This run uses the ASAP7 PDK with modified .lib files. The gates' delay, capacitance and power values were changed, so the results differ from those of the original ASAP7. The other PDK files (.lef, .gds, wire RC) are unchanged.

<file path="src/rtl/board_sched.sv">
// Snake board bitmap with a combinational renderer port and a vblank-committed write queue.
// Define BOARD_SCHED_WRAP_EN to wrap out-of-range command coordinates instead of flagging err.
module board_sched #(
  parameter int unsigned BW     = 36,
  parameter int unsigned BH     = 18,
  parameter int unsigned QDEPTH = 4
) (
  input  logic       clk,
  input  logic       rst_n,
  input  logic       vblank,
  input  logic [5:0] vga_x,
  input  logic [4:0] vga_y,
  output logic       vga_dot,
  input  logic       cmd_valid,
  output logic       cmd_ready,
  input  logic [1:0] cmd_op,
  input  logic [5:0] cmd_x,
  input  logic [4:0] cmd_y,
  output logic       rd_valid,
  output logic       rd_data,
  output logic       err,
  output logic       busy
);

  localparam int unsigned NCELL = BW * BH;
  localparam int unsigned PW    = $clog2(QDEPTH);
  localparam int unsigned CW    = PW + 1;
  localparam logic [9:0]  LAST  = 10'(NCELL - 1);

  typedef enum logic {IDLE, CLEAR} state_t;

  state_t           state, state_nx;
  logic [NCELL-1:0] board;
  logic [9:0]       q_idx [QDEPTH];
  logic             q_val [QDEPTH];
  logic [PW-1:0]    wr_ptr, rd_ptr, slot;
  logic [CW-1:0]    count, count_nx;
  logic [9:0]       clr_idx;
  logic             ready_en;

  logic [9:0] vga_idx, cmd_idx;
  logic [5:0] cx;
  logic [4:0] cy;
  logic       oor, accept, push, pop, clr_cmd, fwd_hit, fwd_val;

  assign vga_idx = 10'(vga_y) * 10'(BW) + 10'(vga_x);
  assign vga_dot = (32'(vga_x) < BW && 32'(vga_y) < BH) ? board[vga_idx] : 1'b0;

`ifdef BOARD_SCHED_WRAP_EN
  assign cx  = (32'(cmd_x) >= BW) ? cmd_x - 6'(BW) : cmd_x;
  assign cy  = (32'(cmd_y) >= BH) ? cmd_y - 5'(BH) : cmd_y;
  assign oor = 1'b0;
`else
  assign cx  = cmd_x;
  assign cy  = cmd_y;
  assign oor = (32'(cmd_x) >= BW || 32'(cmd_y) >= BH) && cmd_op != 2'b11;
`endif

  assign cmd_idx   = 10'(cy) * 10'(BW) + 10'(cx);
  assign cmd_ready = ready_en && state == IDLE && count != CW'(QDEPTH);
  assign accept    = cmd_valid && cmd_ready;
  assign push      = accept && (cmd_op == 2'b01 || cmd_op == 2'b10) && !oor;
  assign clr_cmd   = accept && cmd_op == 2'b11;
  assign pop       = state == IDLE && vblank && count != '0 && !clr_cmd;

  // Scan oldest to newest so the last match is the newest pending write.
  always_comb begin
    fwd_hit = 1'b0;
    fwd_val = 1'b0;
    slot    = '0;
    for (int unsigned i = 0; i < QDEPTH; i++) begin
      slot = rd_ptr + PW'(i);
      if (CW'(i) < count && q_idx[slot] == cmd_idx) begin
        fwd_hit = 1'b1;
        fwd_val = q_val[slot];
      end
    end
  end

  always_comb begin
    state_nx = state;
    count_nx = count + CW'(push) - CW'(pop);
    if (clr_cmd) count_nx = '0;
    case (state)
      IDLE:    if (clr_cmd) state_nx = CLEAR;
      CLEAR:   if (vblank && clr_idx == LAST) state_nx = IDLE;
      default: state_nx = IDLE;
    endcase
  end

  always_ff @(posedge clk) begin
    if (push) begin
      q_idx[wr_ptr] <= cmd_idx;
      q_val[wr_ptr] <= (cmd_op == 2'b01);
    end
  end

  always_ff @(posedge clk or negedge rst_n) begin
    if (!rst_n) begin
      board    <= '0;
      state    <= IDLE;
      count    <= '0;
      wr_ptr   <= '0;
      rd_ptr   <= '0;
      clr_idx  <= '0;
      ready_en <= 1'b0;
      rd_valid <= 1'b0;
      rd_data  <= 1'b0;
      err      <= 1'b0;
      busy     <= 1'b0;
    end else begin
      ready_en <= 1'b1;
      state    <= state_nx;
      count    <= count_nx;
      busy     <= (count_nx != '0) || (state_nx == CLEAR);
      rd_valid <= accept && cmd_op == 2'b00;
      rd_data  <= (accept && cmd_op == 2'b00 && !oor) ?
                  (fwd_hit ? fwd_val : board[cmd_idx]) : 1'b0;
      err      <= accept && oor;
      if (clr_cmd) begin
        wr_ptr <= '0;
        rd_ptr <= '0;
      end else begin
        if (push) wr_ptr <= wr_ptr + 1'b1;
        if (pop) begin
          rd_ptr               <= rd_ptr + 1'b1;
          board[q_idx[rd_ptr]] <= q_val[rd_ptr];
        end
      end
      if (state == CLEAR && vblank) begin
        board[clr_idx] <= 1'b0;
        clr_idx        <= (clr_idx == LAST) ? '0 : clr_idx + 10'd1;
      end
    end
  end

endmodule

</file>
<file path="config.mk">
export PLATFORM = asap7
export DESIGN_NAME = board_sched
export DESIGN_NICKNAME = d
export VERILOG_FILES = /design/src/rtl/board_sched.sv
export SDC_FILE = /design/constraint.sdc
export NUM_CORES = 2
export LEC_CHECK = 0
export BUFFER_PORTS_ARGS = -buffer_cell BUFx3_ASAP7_75t_R
export CAP_MARGIN = 20
export CELL_PAD_IN_SITES_DETAIL_PLACEMENT = 0
export CELL_PAD_IN_SITES_GLOBAL_PLACEMENT = 1
export CORE_MARGIN = 1.2
export CORE_UTILIZATION = 40
export CORNER = TC
export DETAILED_ROUTE_END_ITERATION = 7
export PLACE_DENSITY = 0.79
export SLEW_MARGIN = 20
export SYNTH_ARGS = -nofsm -noshare
export SYNTH_HDL_FRONTEND = slang
export SYNTH_SLANG_ARGS = --single-unit
export TC_NLDM_LIB_FILES = /design/modified/asap7sc7p5t_AO_RVT_TT_nldm_211120.lib /design/modified/asap7sc7p5t_INVBUF_RVT_TT_nldm_220122.lib /design/modified/asap7sc7p5t_OA_RVT_TT_nldm_211120.lib /design/modified/asap7sc7p5t_SIMPLE_RVT_TT_nldm_211120.lib /design/modified/asap7sc7p5t_SEQ_RVT_TT_nldm_220123.lib
</file>
<file path="constraint.sdc">
# times in ps, capacitances in fF
create_clock -name clk -period 1590 [get_ports clk]
set_input_delay 318 -clock clk [delete_from_list [all_inputs] [get_ports clk]]
set_output_delay 318 -clock clk [all_outputs]
set_load 2 [all_outputs]
</file>
<file path="asap7_excerpts/config.mk">
# From asap7/config.mk (excerpt)
# A value set with ?= is a default, which the design's own settings replace.
export DONT_USE_CELLS          = *x1p*_ASAP7* *xp*_ASAP7*
export DONT_USE_CELLS          += SDF* ICG*
export MIN_ROUTING_LAYER       ?= M2
export MIN_CLK_ROUTING_LAYER   ?= M4
export MAX_ROUTING_LAYER       ?= M7
</file>
<file path="asap7_excerpts/tech.lef">
# From asap7/lef/asap7_tech_1x_201209.lef (excerpt)
LAYER M1
  TYPE ROUTING ;
  DIRECTION VERTICAL ;
  PITCH 0.036 ;
  WIDTH 0.018 ;
END M1
LAYER M2
  TYPE ROUTING ;
  DIRECTION HORIZONTAL ;
  WIDTH 0.018 ;
  PITCH 0.045 0.036 ;
END M2
LAYER M3
  TYPE ROUTING ;
  DIRECTION VERTICAL ;
  PITCH 0.036 ;
  WIDTH 0.018 ;
END M3
LAYER M4
  TYPE ROUTING ;
  DIRECTION HORIZONTAL ;
  PITCH 0.048 ;
  WIDTH 0.024 ;
END M4
LAYER M5
  TYPE ROUTING ;
  DIRECTION VERTICAL ;
  PITCH 0.048 ;
  WIDTH 0.024 ;
END M5
LAYER M6
  TYPE ROUTING ;
  DIRECTION HORIZONTAL ;
  PITCH 0.064 ;
  WIDTH 0.032 ;
END M6
LAYER M7
  TYPE ROUTING ;
  DIRECTION VERTICAL ;
  PITCH 0.064 ;
  WIDTH 0.032 ;
  TYPE ROUTING ;
  DIRECTION VERTICAL ;
END M7
# From asap7/lef/asap7sc7p5t_28_R_1x_220121a.lef (excerpt)
SITE asap7sc7p5t
  CLASS CORE ;
  SIZE 0.054 BY 0.270 ;
END asap7sc7p5t
</file>
<file path="asap7_excerpts/setRC.tcl">
# From asap7/setRC.tcl (excerpt)
# Resistance in kohm and capacitance in fF, per um of wire. Final timing uses extracted values instead.
set_layer_rc -layer M2 -resistance 4.62311E-02 -capacitance 1.84542E-01
set_layer_rc -layer M3 -resistance 3.63251E-02 -capacitance 1.53955E-01
set_layer_rc -layer M4 -resistance 2.03083E-02 -capacitance 1.89434E-01
set_layer_rc -layer M5 -resistance 1.93005E-02 -capacitance 1.71593E-01
set_layer_rc -layer M6 -resistance 1.18619E-02 -capacitance 1.76146E-01
set_layer_rc -layer M7 -resistance 1.25311E-02 -capacitance 1.47030E-01
set_wire_rc -signal -resistance 3.23151E-02 -capacitance 1.73323E-01
set_wire_rc -clock -resistance 5.13971E-02 -capacitance 1.44549E-01
</file>
<file path="asap7_excerpts/modified/cells.lib">
/* modified .lib (not the original values) */
/* An excerpt, not the whole library; the values are the modified ones that the flow read. Cells:
   for some kinds of gate, the type with the most instances after synthesis. Some cells of the worst
   setup path after synthesis are included. Some of that path's arcs have their delay table, with
   only the index points near the path's slews and loads. Of an arc's conditions, only those that
   set its delay on the path are kept. Further tables are examples, with their first few index
   points only. Units and nominal conditions, the same in each file, are given once. Other cells,
   attributes and tables are omitted. */
/* /design/modified/asap7sc7p5t_AO_RVT_TT_nldm_211120.lib (modified) */
library (asap7sc7p5t_AO_RVT_TT_nldm_211120) {
  delay_model : table_lookup;
  capacitive_load_unit (1,ff);
  leakage_power_unit : "1pW";
  time_unit : "1ps";
  voltage_unit : "1V";
  nom_voltage : 0.7;
  lu_table_template (delay_template_7x7_x1) {
    variable_1 : input_net_transition;
    variable_2 : total_output_net_capacitance;
  }
  cell (AO21x1_ASAP7_75t_R) {
    area : 0.08748;
    leakage_power () {
      value : 207.479;
    }
    pin (Y) {
      direction : output;
      function : "(A1 * A2) + (B)";
      timing () {
        related_pin : "A2";
        timing_sense : positive_unate;
        timing_type : combinational;
        cell_fall (delay_template_7x7_x1) {
          index_1 ("5, 10");
          index_2 ("0.72, 1.44");
          values ( \
            "15.1194, 17.5326", \
            "16.2567, 18.6728" \
          );
        }
      }
    }
    pin (A1) {
      direction : input;
      capacitance : 0.66167;
    }
    pin (A2) {
      direction : input;
      capacitance : 0.678324;
    }
    pin (B) {
      direction : input;
      capacitance : 0.679177;
    }
  }
}
/* /design/modified/asap7sc7p5t_INVBUF_RVT_TT_nldm_220122.lib (modified) */
library (asap7sc7p5t_INVBUF_RVT_TT_nldm_211120) {
  lu_table_template (delay_template_7x7_x1) {
    variable_1 : input_net_transition;
    variable_2 : total_output_net_capacitance;
  }
  cell (BUFx2_ASAP7_75t_R) {
    area : 0.0729;
    leakage_power () {
      value : 145.976;
    }
    pin (Y) {
      direction : output;
      function : "A";
      timing () {
        related_pin : "A";
        timing_sense : positive_unate;
        timing_type : combinational;
        cell_fall (delay_template_7x7_x1) {
          index_1 ("5, 10, 20, 40");
          index_2 ("1.44, 2.88, 5.76, 11.52");
          values ( \
            "18.2843, 21.3025, 26.5127, 36.0941", \
            "19.9528, 22.9925, 28.2032, 37.7851", \
            "23.596, 26.5509, 31.6953, 41.3782", \
            "29.9686, 33.0874, 38.3186, 47.9392" \
          );
        }
      }
    }
    pin (A) {
      direction : input;
      capacitance : 0.496879;
    }
  }
  cell (INVx1_ASAP7_75t_R) {
    area : 0.04374;
    leakage_power () {
      value : 50.6472;
    }
    pin (Y) {
      direction : output;
      function : "!A";
      timing () {
        related_pin : "A";
        timing_sense : negative_unate;
        timing_type : combinational;
        cell_rise (delay_template_7x7_x1) {
          index_1 ("5, 10, 20");
          index_2 ("0.72, 1.44");
          values ( \
            "7.32158, 10.4317", \
            "9.22132, 12.3129", \
            "12.2888, 16.1847" \
          );
        }
      }
    }
    pin (A) {
      direction : input;
      capacitance : 0.539337;
    }
  }
}
/* /design/modified/asap7sc7p5t_OA_RVT_TT_nldm_211120.lib (modified) */
library (asap7sc7p5t_OA_RVT_TT_nldm_211120) {
  lu_table_template (delay_template_7x7_x1) {
    variable_1 : input_net_transition;
    variable_2 : total_output_net_capacitance;
  }
  power_lut_template (power_template_7x7_x1) {
    variable_1 : input_transition_time;
    variable_2 : total_output_net_capacitance;
  }
  cell (OA211x2_ASAP7_75t_R) {
    area : 0.11664;
    leakage_power () {
      value : 158.446;
    }
    pin (Y) {
      direction : output;
      function : "(A1 * B * C) + (A2 * B * C)";
      internal_power () {
        related_pin : "C";
        when : "(!A1 * A2 * B)";
        rise_power (power_template_7x7_x1) {
          index_1 ("5, 10, 20");
          index_2 ("1.44, 2.88");
          values ( \
            "0.151434, 0.156409", \
            "0.149848, 0.154934", \
            "0.148719, 0.153415" \
          );
        }
      }
    }
    pin (A1) {
      direction : input;
      capacitance : 0.47833;
    }
    pin (A2) {
      direction : input;
      capacitance : 0.50657;
    }
    pin (B) {
      direction : input;
      capacitance : 0.385936;
    }
    pin (C) {
      direction : input;
      capacitance : 0.396365;
    }
  }
  cell (OA33x2_ASAP7_75t_R) {
    area : 0.1458;
    pin (Y) {
      direction : output;
      function : "(A1 * B1) + (A1 * B2) + (A1 * B3) + (A2 * B1) + (A2 * B2) + (A2 * B3) + (A3 * B1) + (A3 * B2) + (A3 * B3)";
      timing () {
        related_pin : "A2";
        timing_sense : positive_unate;
        timing_type : combinational;
        when : "(!A1 * !A3 * B1 * B2 * B3)";
        cell_fall (delay_template_7x7_x1) {
          index_1 ("5, 10");
          index_2 ("1.44, 2.88");
          values ( \
            "26.9558, 29.8338", \
            "27.8027, 30.6805" \
          );
        }
      }
    }
    pin (A1) {
      direction : input;
      capacitance : 0.505438;
    }
    pin (A2) {
      direction : input;
      capacitance : 0.476113;
    }
    pin (A3) {
      direction : input;
      capacitance : 0.539432;
    }
    pin (B1) {
      direction : input;
      capacitance : 0.537885;
    }
    pin (B2) {
      direction : input;
      capacitance : 0.518887;
    }
    pin (B3) {
      direction : input;
      capacitance : 0.573367;
    }
  }
}
/* /design/modified/asap7sc7p5t_SIMPLE_RVT_TT_nldm_211120.lib (modified) */
library (asap7sc7p5t_SIMPLE_RVT_TT_nldm_211120) {
  lu_table_template (delay_template_7x7_x1) {
    variable_1 : input_net_transition;
    variable_2 : total_output_net_capacitance;
  }
  power_lut_template (power_template_7x7_x1) {
    variable_1 : input_transition_time;
    variable_2 : total_output_net_capacitance;
  }
  cell (AND2x2_ASAP7_75t_R) {
    area : 0.08748;
    leakage_power () {
      value : 140.799;
    }
    pin (Y) {
      direction : output;
      function : "(A * B)";
    }
    pin (A) {
      direction : input;
      capacitance : 0.604158;
    }
    pin (B) {
      direction : input;
      capacitance : 0.657902;
    }
  }
  cell (AND3x1_ASAP7_75t_R) {
    area : 0.08748;
    pin (Y) {
      direction : output;
      function : "(A * B * C)";
      timing () {
        related_pin : "C";
        timing_sense : positive_unate;
        timing_type : combinational;
        cell_fall (delay_template_7x7_x1) {
          index_1 ("10, 20");
          index_2 ("0.72, 1.44, 2.88");
          values ( \
            "12.7949, 14.8135, 18.5092", \
            "15.3691, 17.3818, 21.0862" \
          );
        }
      }
    }
    pin (A) {
      direction : input;
      capacitance : 0.737194;
    }
    pin (B) {
      direction : input;
      capacitance : 0.691269;
    }
    pin (C) {
      direction : input;
      capacitance : 0.690362;
    }
  }
  cell (FAx1_ASAP7_75t_R) {
    area : 0.20412;
    leakage_power () {
      value : 239.774;
    }
    pin (CON) {
      direction : output;
      function : "(!A * !B) + (!A * !CI) + (!B * !CI)";
      timing () {
        related_pin : "A";
        timing_sense : negative_unate;
        timing_type : combinational;
        cell_rise (delay_template_7x7_x1) {
          index_1 ("5, 10, 20");
          index_2 ("0.72, 1.44");
          values ( \
            "14.1834, 18.344", \
            "15.3648, 19.5652", \
            "17.4788, 21.6739" \
          );
        }
      }
    }
    pin (SN) {
      direction : output;
      function : "(A * B * !CI) + (A * !B * CI) + (!A * B * CI) + (!A * !B * !CI)";
    }
    pin (A) {
      direction : input;
      capacitance : 1.6808;
    }
    pin (B) {
      direction : input;
      capacitance : 1.83697;
    }
    pin (CI) {
      direction : input;
      capacitance : 1.3749;
    }
  }
  cell (NAND2x1_ASAP7_75t_R) {
    area : 0.08748;
    leakage_power () {
      value : 99.4467;
    }
    pin (Y) {
      direction : output;
      function : "(!A) + (!B)";
      timing () {
        related_pin : "A";
        timing_sense : negative_unate;
        timing_type : combinational;
        cell_rise (delay_template_7x7_x1) {
          index_1 ("5, 10");
          index_2 ("0.72, 1.44, 2.88");
          values ( \
            "7.99037, 10.2728, 14.7246", \
            "9.31123, 11.6686, 16.1055" \
          );
        }
      }
    }
    pin (A) {
      direction : input;
      capacitance : 1.28724;
    }
    pin (B) {
      direction : input;
      capacitance : 1.28743;
    }
  }
  cell (NOR2x1_ASAP7_75t_R) {
    area : 0.08748;
    leakage_power () {
      value : 86.1659;
    }
    pin (Y) {
      direction : output;
      function : "(!A * !B)";
      timing () {
        related_pin : "A";
        timing_sense : negative_unate;
        timing_type : combinational;
        cell_rise (delay_template_7x7_x1) {
          index_1 ("5, 10, 20");
          index_2 ("0.72, 1.44, 2.88");
          values ( \
            "5.41275, 7.04902, 10.2725", \
            "6.28966, 7.93885, 11.1791", \
            "7.68195, 9.51706, 12.7747" \
          );
        }
      }
    }
    pin (A) {
      direction : input;
      capacitance : 1.29175;
    }
    pin (B) {
      direction : input;
      capacitance : 1.31216;
    }
  }
  cell (OR3x1_ASAP7_75t_R) {
    area : 0.08748;
    leakage_power () {
      value : 116.568;
    }
    pin (Y) {
      direction : output;
      function : "(A) + (B) + (C)";
      timing () {
        related_pin : "C";
        timing_sense : positive_unate;
        timing_type : combinational;
        cell_fall (delay_template_7x7_x1) {
          index_1 ("5, 10, 20");
          index_2 ("0.72, 1.44, 2.88");
          values ( \
            "29.3586, 33.1125, 39.3512", \
            "30.5277, 34.3043, 40.5521", \
            "32.7206, 36.492, 42.7139" \
          );
        }
      }
      internal_power () {
        related_pin : "C";
        rise_power (power_template_7x7_x1) {
          index_1 ("5, 10");
          index_2 ("0.72, 1.44, 2.88");
          values ( \
            "0.0540951, 0.0563584, 0.0583111", \
            "0.0521006, 0.0543218, 0.0566289" \
          );
        }
      }
    }
    pin (A) {
      direction : input;
      capacitance : 0.556018;
    }
    pin (B) {
      direction : input;
      capacitance : 0.519878;
    }
    pin (C) {
      direction : input;
      capacitance : 0.520147;
    }
  }
  cell (TIEHIx1_ASAP7_75t_R) {
    area : 0.04374;
    leakage_power () {
      value : 1.14865;
    }
    pin (H) {
      direction : output;
      function : "1";
    }
  }
  cell (XNOR2x2_ASAP7_75t_R) {
    area : 0.16038;
    leakage_power () {
      value : 191.595;
    }
    pin (Y) {
      direction : output;
      function : "(A * B) + (!A * !B)";
      timing () {
        related_pin : "A";
        timing_sense : positive_unate;
        timing_type : combinational;
        when : "B";
        cell_rise (delay_template_7x7_x1) {
          index_1 ("5, 10");
          index_2 ("1.44, 2.88, 5.76");
          values ( \
            "24.802, 28.9877, 36.1758", \
            "26.1096, 30.2948, 37.4844" \
          );
        }
      }
    }
    pin (A) {
      direction : input;
      capacitance : 1.26445;
    }
    pin (B) {
      direction : input;
      capacitance : 1.22245;
    }
  }
}
/* /design/modified/asap7sc7p5t_SEQ_RVT_TT_nldm_220123.lib (modified) */
library (asap7sc7p5t_SEQ_RVT_TT_nldm_220123) {
  lu_table_template (delay_template_7x7) {
    variable_1 : input_net_transition;
    variable_2 : total_output_net_capacitance;
  }
  power_lut_template (passive_power_template_7x1) {
    variable_1 : input_transition_time;
  }
  cell (DFFASRHQNx1_ASAP7_75t_R) {
    area : 0.37908;
    leakage_power () {
      value : 334.724;
    }
    pin (QN) {
      direction : output;
      function : "IQN";
      timing () {
        related_pin : "CLK";
        timing_sense : non_unate;
        timing_type : rising_edge;
        cell_rise (delay_template_7x7) {
          index_1 ("5, 10");
          index_2 ("0.72, 1.44, 2.88");
          values ( \
            "35.9002, 39.5308, 45.5011", \
            "37.1075, 40.7369, 46.7113" \
          );
        }
      }
    }
    pin (CLK) {
      direction : input;
      capacitance : 0.430496;
      internal_power () {
        when : "(!D * !RESETN * !SETN * !QN)";
        rise_power (passive_power_template_7x1) {
          index_1 ("5, 10, 20");
          values ( \
            "0.218951, 0.216569, 0.212567" \
          );
        }
      }
    }
    pin (D) {
      direction : input;
      capacitance : 0.522361;
    }
    pin (RESETN) {
      direction : input;
      capacitance : 0.688005;
    }
    pin (SETN) {
      direction : input;
      capacitance : 1.00389;
    }
    ff (IQN,IQNN) {
      clear : "!SETN";
      clocked_on : "CLK";
      next_state : "!D";
      preset : "!RESETN";
    }
  }
}
</file>
# results with the modified .lib
### Cells and area after synthesis, for the excerpt's cell types

Cells by type:

| cell | count | total area (sq um) |
|---|---|---|
| OR3x1 | 867 | 75.845 |
| NAND2x1 | 793 | 69.372 |
| BUFx2 | 709 | 51.686 |
| AO21x1 | 701 | 61.323 |
| DFFASRHQNx1 | 671 | 254.363 |
| OA211x2 | 656 | 76.516 |
| INVx1 | 545 | 23.838 |
| AND2x2 | 139 | 12.160 |
| AND3x1 | 127 | 11.110 |
| NOR2x1 | 85 | 7.436 |
| XNOR2x2 | 51 | 8.179 |
| FAx1 | 8 | 1.633 |
| OA33x2 | 3 | 0.437 |
| TIEHIx1 | 1 | 0.044 |
| other types (33) | 1,187 | 160.949 |
| total | 6,543 | 814.891 |

### Slew, load and delay along the worst setup path after synthesis

OpenSTA, ideal clock, no wires.

| start of the path | value |
|---|---|
| path type | input-to-output |
| input arrival | 318.0 ps |

Arcs:

| cell | pins | edges | slew at the input (ps) | load (fF) | cell delay (ps) |
|---|---|---|---|---|---|
| BUFx2 | A to Y | fall to fall | 0.0 | 1.49 | 16.7 |
| BUFx2 | A to Y | fall to fall | 9.7 | 5.01 | 26.8 |
| BUFx2 | A to Y | fall to fall | 21.0 | 6.57 | 33.4 |
| BUFx3 | A to Y | fall to fall | 26.1 | 10.17 | 34.6 |
| BUFx2 | A to Y | fall to fall | 27.0 | 8.52 | 38.6 |
| BUFx2 | A to Y | fall to fall | 32.5 | 7.07 | 38.0 |
| OA211x2 | A1 to Y | fall to fall | 28.0 | 0.52 | 23.3 |
| OR3x1 | C to Y | fall to fall | 8.3 | 0.67 | 29.9 |
| AND3x1 | C to Y | fall to fall | 12.5 | 0.48 | 12.8 |
| OA33x2 | A2 to Y | fall to fall | 5.3 | 0.68 | 25.5 |
| AO21x1 | A2 to Y | fall to fall | 9.5 | 0.51 | 15.4 |
| OA211x2 | A2 to Y | fall to fall | 7.0 | 0.86 | 20.4 |
| OA31x2 | A1 to Y | fall to fall | 9.1 | 2.00 | 17.9 |

| at the end point | value |
|---|---|
| arrival time | 651.3 ps |
| data required time | 1,272.0 ps |
| setup slack | 620.7 ps |

# results with the modified .lib
==> summary.txt <==
synthesized instance count -> 6543
kind of critical path -> input port to primary output
switching pwr -> 0.001152 W
Worst EP arrival -> 885 ps
Root Buffer -> BUFx16f
# port buffers -> 33
post-synthesis sequential area ratio -> 32.79%
total of fill cells in the finished design -> 9967
Die ar. -> 2260 µm²
Detailed Route Iter0 Violations -> 2719
Synth area leader -> DFFASRHQNx1
H-tree levels -> 2
routing usage on M4 -> 9.440%
CP Max Fanout -> 95
WL final -> 33770 µm
area of the multi-input gates -> 467.9 µm²
Total Routing Usage GR -> 16.97%
Int Power -> 0.001033 W
layout cell share with drive strength beyond 1 -> 20.13%
CTS max path bufs -> 3
vias in the first global route -> 60169
first-pass GRT wire length -> 44940 µm
Global Route M3 Usage -> 33.40%
core area -> 2021 µm²
# nets final -> 6702
cell area power density -> 2583 nW/µm²
antenna-violating nets left -> 0
GR Overflow Total -> 0
CTS resizes -> 0
synth top area cells -> DFFASRHQNx1 31%, AOI22x1 9.5%, OA211x2 9.4%
Sw Share -> 52.70%
worst reg-to-reg path cell count -> 8
total power -> 0.002186 W
worst slew pin tran -> 314.6 ps
GRT busiest layer -> M2
mean routed wirelength per cell -> 4.745 µm
Comb pwr share -> 49.9%
setup TNS -> 0 ps
Async S/R FF share, synth -> 93.85%
Startpoint Class -> input port
syn avg cell area -> 0.1245 µm²
outcome -> finished clean
M2 Track Usage GR -> 35.26%
DRC Markers -> 0
Worst VDD drop -> 1273 µV
TritonCTS buffer count -> 46
YS warnings -> 1
initial core utilization -> 40.32%
DR vias/cell -> 10.62
Setup-failing EPs final -> 0
Leak -> 874.3 nW
Clk pwr share -> 21.5%
Die Height -> 47.54 µm
clk sink count -> 715
TritonCTS clock tree -> done
most frequent cells in the layout -> 867 x OR3x1, 793 x NAND2x1, 701 x AO21x1
Worst slew margin -> 1.683%
largest net degree at the start of global routing -> 115
1st-pass router iterations -> 8
final setup skew -> 13.90 ps
Ant. Diodes -> 0
Rows -> 166
routed via count -> 75597
Worst Hold Depth -> 1
Final Util -> 41.88%
top_reg_cell synth -> DFFASRHQNx1
CTS Hold Bufs -> 0
Area Growth Syn to Fin -> 3.870%
Worst Setup End Kind -> primary output
Final GP Congestion -> 0.6734
Seq pwr share -> 28.6%
CTS clk-pin slew, worst paths -> 14 ps
post-synth top area share -> 31.21%
Post-CTS Setup Repair Bufs -> 0
Max Slew Vio Count -> 0
RSZ-0062 raised after global routing -> false
HP Class -> flop to flop
fin crit share -> 75.64%
MaxCap Viol Count -> 0
Max Fclk -> 831.5 MHz
Fin Hold WS -> 41.12 ps
worst-skew pair later-pin latency -> 98 ps
Worst EP required -> 1272 ps
fin crit period -> 1203 ps
# IOs -> 34
most common cell after layout, fill and taps aside -> OR3x1
count of final hold-check violations -> 0
Reg area -> 267.2 µm²
Synth cell types -> 47
synthesized area -> 814.9 µm²
post-DP HPWL -> 21520 µm
die width -> 47.54 µm
#FFs+latches synth -> 715
## stage by stage
step	instances	cell area [µm²]	setup slack, ps
4_1_cts	7108	843.7	476.1
6_report	7117	846.4	387.3
5_1_grt	7117	846.4	415.7
3_5_place_dp	7025	817.1	470.1
3_3_place_gp	7008	813.4	473.8
2_1_floorplan	7214	844.2	620.7
## area by class of cell
cell class                      instances  area share, %
Tie cell                              672          3.473
Timing Repair Buffer                  152          2.269
Inverter                              546          2.839
Multi-Input combinational cell       4533          55.28
Tap cell                              416          1.433
Clock inverter                         14         0.2360
Sequential cell                       715          31.57
Clock buffer                           69          2.899
## final timing paths
path / startpoint / end / slack [ps]
min in group asynchronous: rst_n / board[389]$_DFF_PN0_ / 240
setup / recovery: vga_x[1] / vga_dot / 387
hold / removal: board[492]$_DFF_PN0_ / board[492]$_DFF_PN0_ / 41
setup reg to reg: rd_ptr[1]$_DFFE_PN0P_ / board[488]$_DFF_PN0_ / 830
hold reg to reg: board[492]$_DFF_PN0_ / board[492]$_DFF_PN0_ / 41
max in group asynchronous: rst_n / board[375]$_DFF_PN0_ / 1014
## per-layer routing
layer	routed length, µm	vias up	share of wire [%]
M7	45	-	0.13
M6	99	17	0.29
M5	1738	105	5.1
M4	6855	1241	20
M3	15640	9859	46
M2	9389	41382	28
M1	-	22993	-
## cells in the mapped netlist (5+ instances only)
| master | instances |
|---|---|
| OR3x1 | 867 |
| MAJx2 | 5 |
| AND5x1 | 7 |
| BUFx3 | 27 |
| NAND2x1 | 793 |
| XNOR2x2 | 51 |
| FAx1 | 8 |
| NOR2x1 | 85 |
| AOI21x1 | 36 |
| AND3x1 | 127 |
| XOR2x2 | 12 |
| INVx1 | 545 |
| DFFASRHQNx1 | 671 |
| OA21x2 | 144 |
| BUFx2 | 709 |
| AND2x2 | 139 |
| AO32x1 | 51 |
| AND4x1 | 18 |
| AO33x2 | 33 |
| OR4x1 | 73 |
| OA211x2 | 656 |
| XNOR2x1 | 5 |
| OAI21x1 | 28 |
| OR2x2 | 56 |
| OR5x1 | 17 |
| AOI22x1 | 530 |
| AO21x1 | 701 |
| DFFHQNx1 | 44 |
| AO221x1 | 72 |
## power by group through the flow
stage / registers, W / clock network (W) / logic, W
floorplan: 0.000600 / 0 / 0.000851
detailed placement: 0.000631 / 0 / 0.00104
CTS: 0.000622 / 0.000463 / 0.00104
global placement: 0.000631 / 0 / 0.00103
global route: 0.000628 / 0.000479 / 0.00110
finish: 0.000625 / 0.000470 / 0.00109
## cells by family after synthesis
family                     share of synthesized area (%)
DFF                                                32.79
AOI/OAI and AO/OA                                  32.04
xor gates and xnor gates                           1.369
and+or+nand+nor                                    23.73
buffers and inverters                              9.782
other                                           0.005368
adders and majority gates                         0.2809
## worst max-delay path, stage by stage
cell and delay, ps:
BUFx4 65, INVx4 53, BUFx6f 46, OA211x2 75, OR3x1 32, AO21x1 22, AND3x1 17, OR3x1 44
AND4x1 21, OR2x2 23, OA22x2 17, OA31x2 18, BUFx3 20
## flip-flops by register name, summed over array words and instances (netlist names), 2 cells and up
name,count
q_idx,40
q_val,4
clr_idx,10
rd_ptr,2
board,648
wr_ptr,2
count,3
No activity file was read; power rests on OpenSTA's default activity.
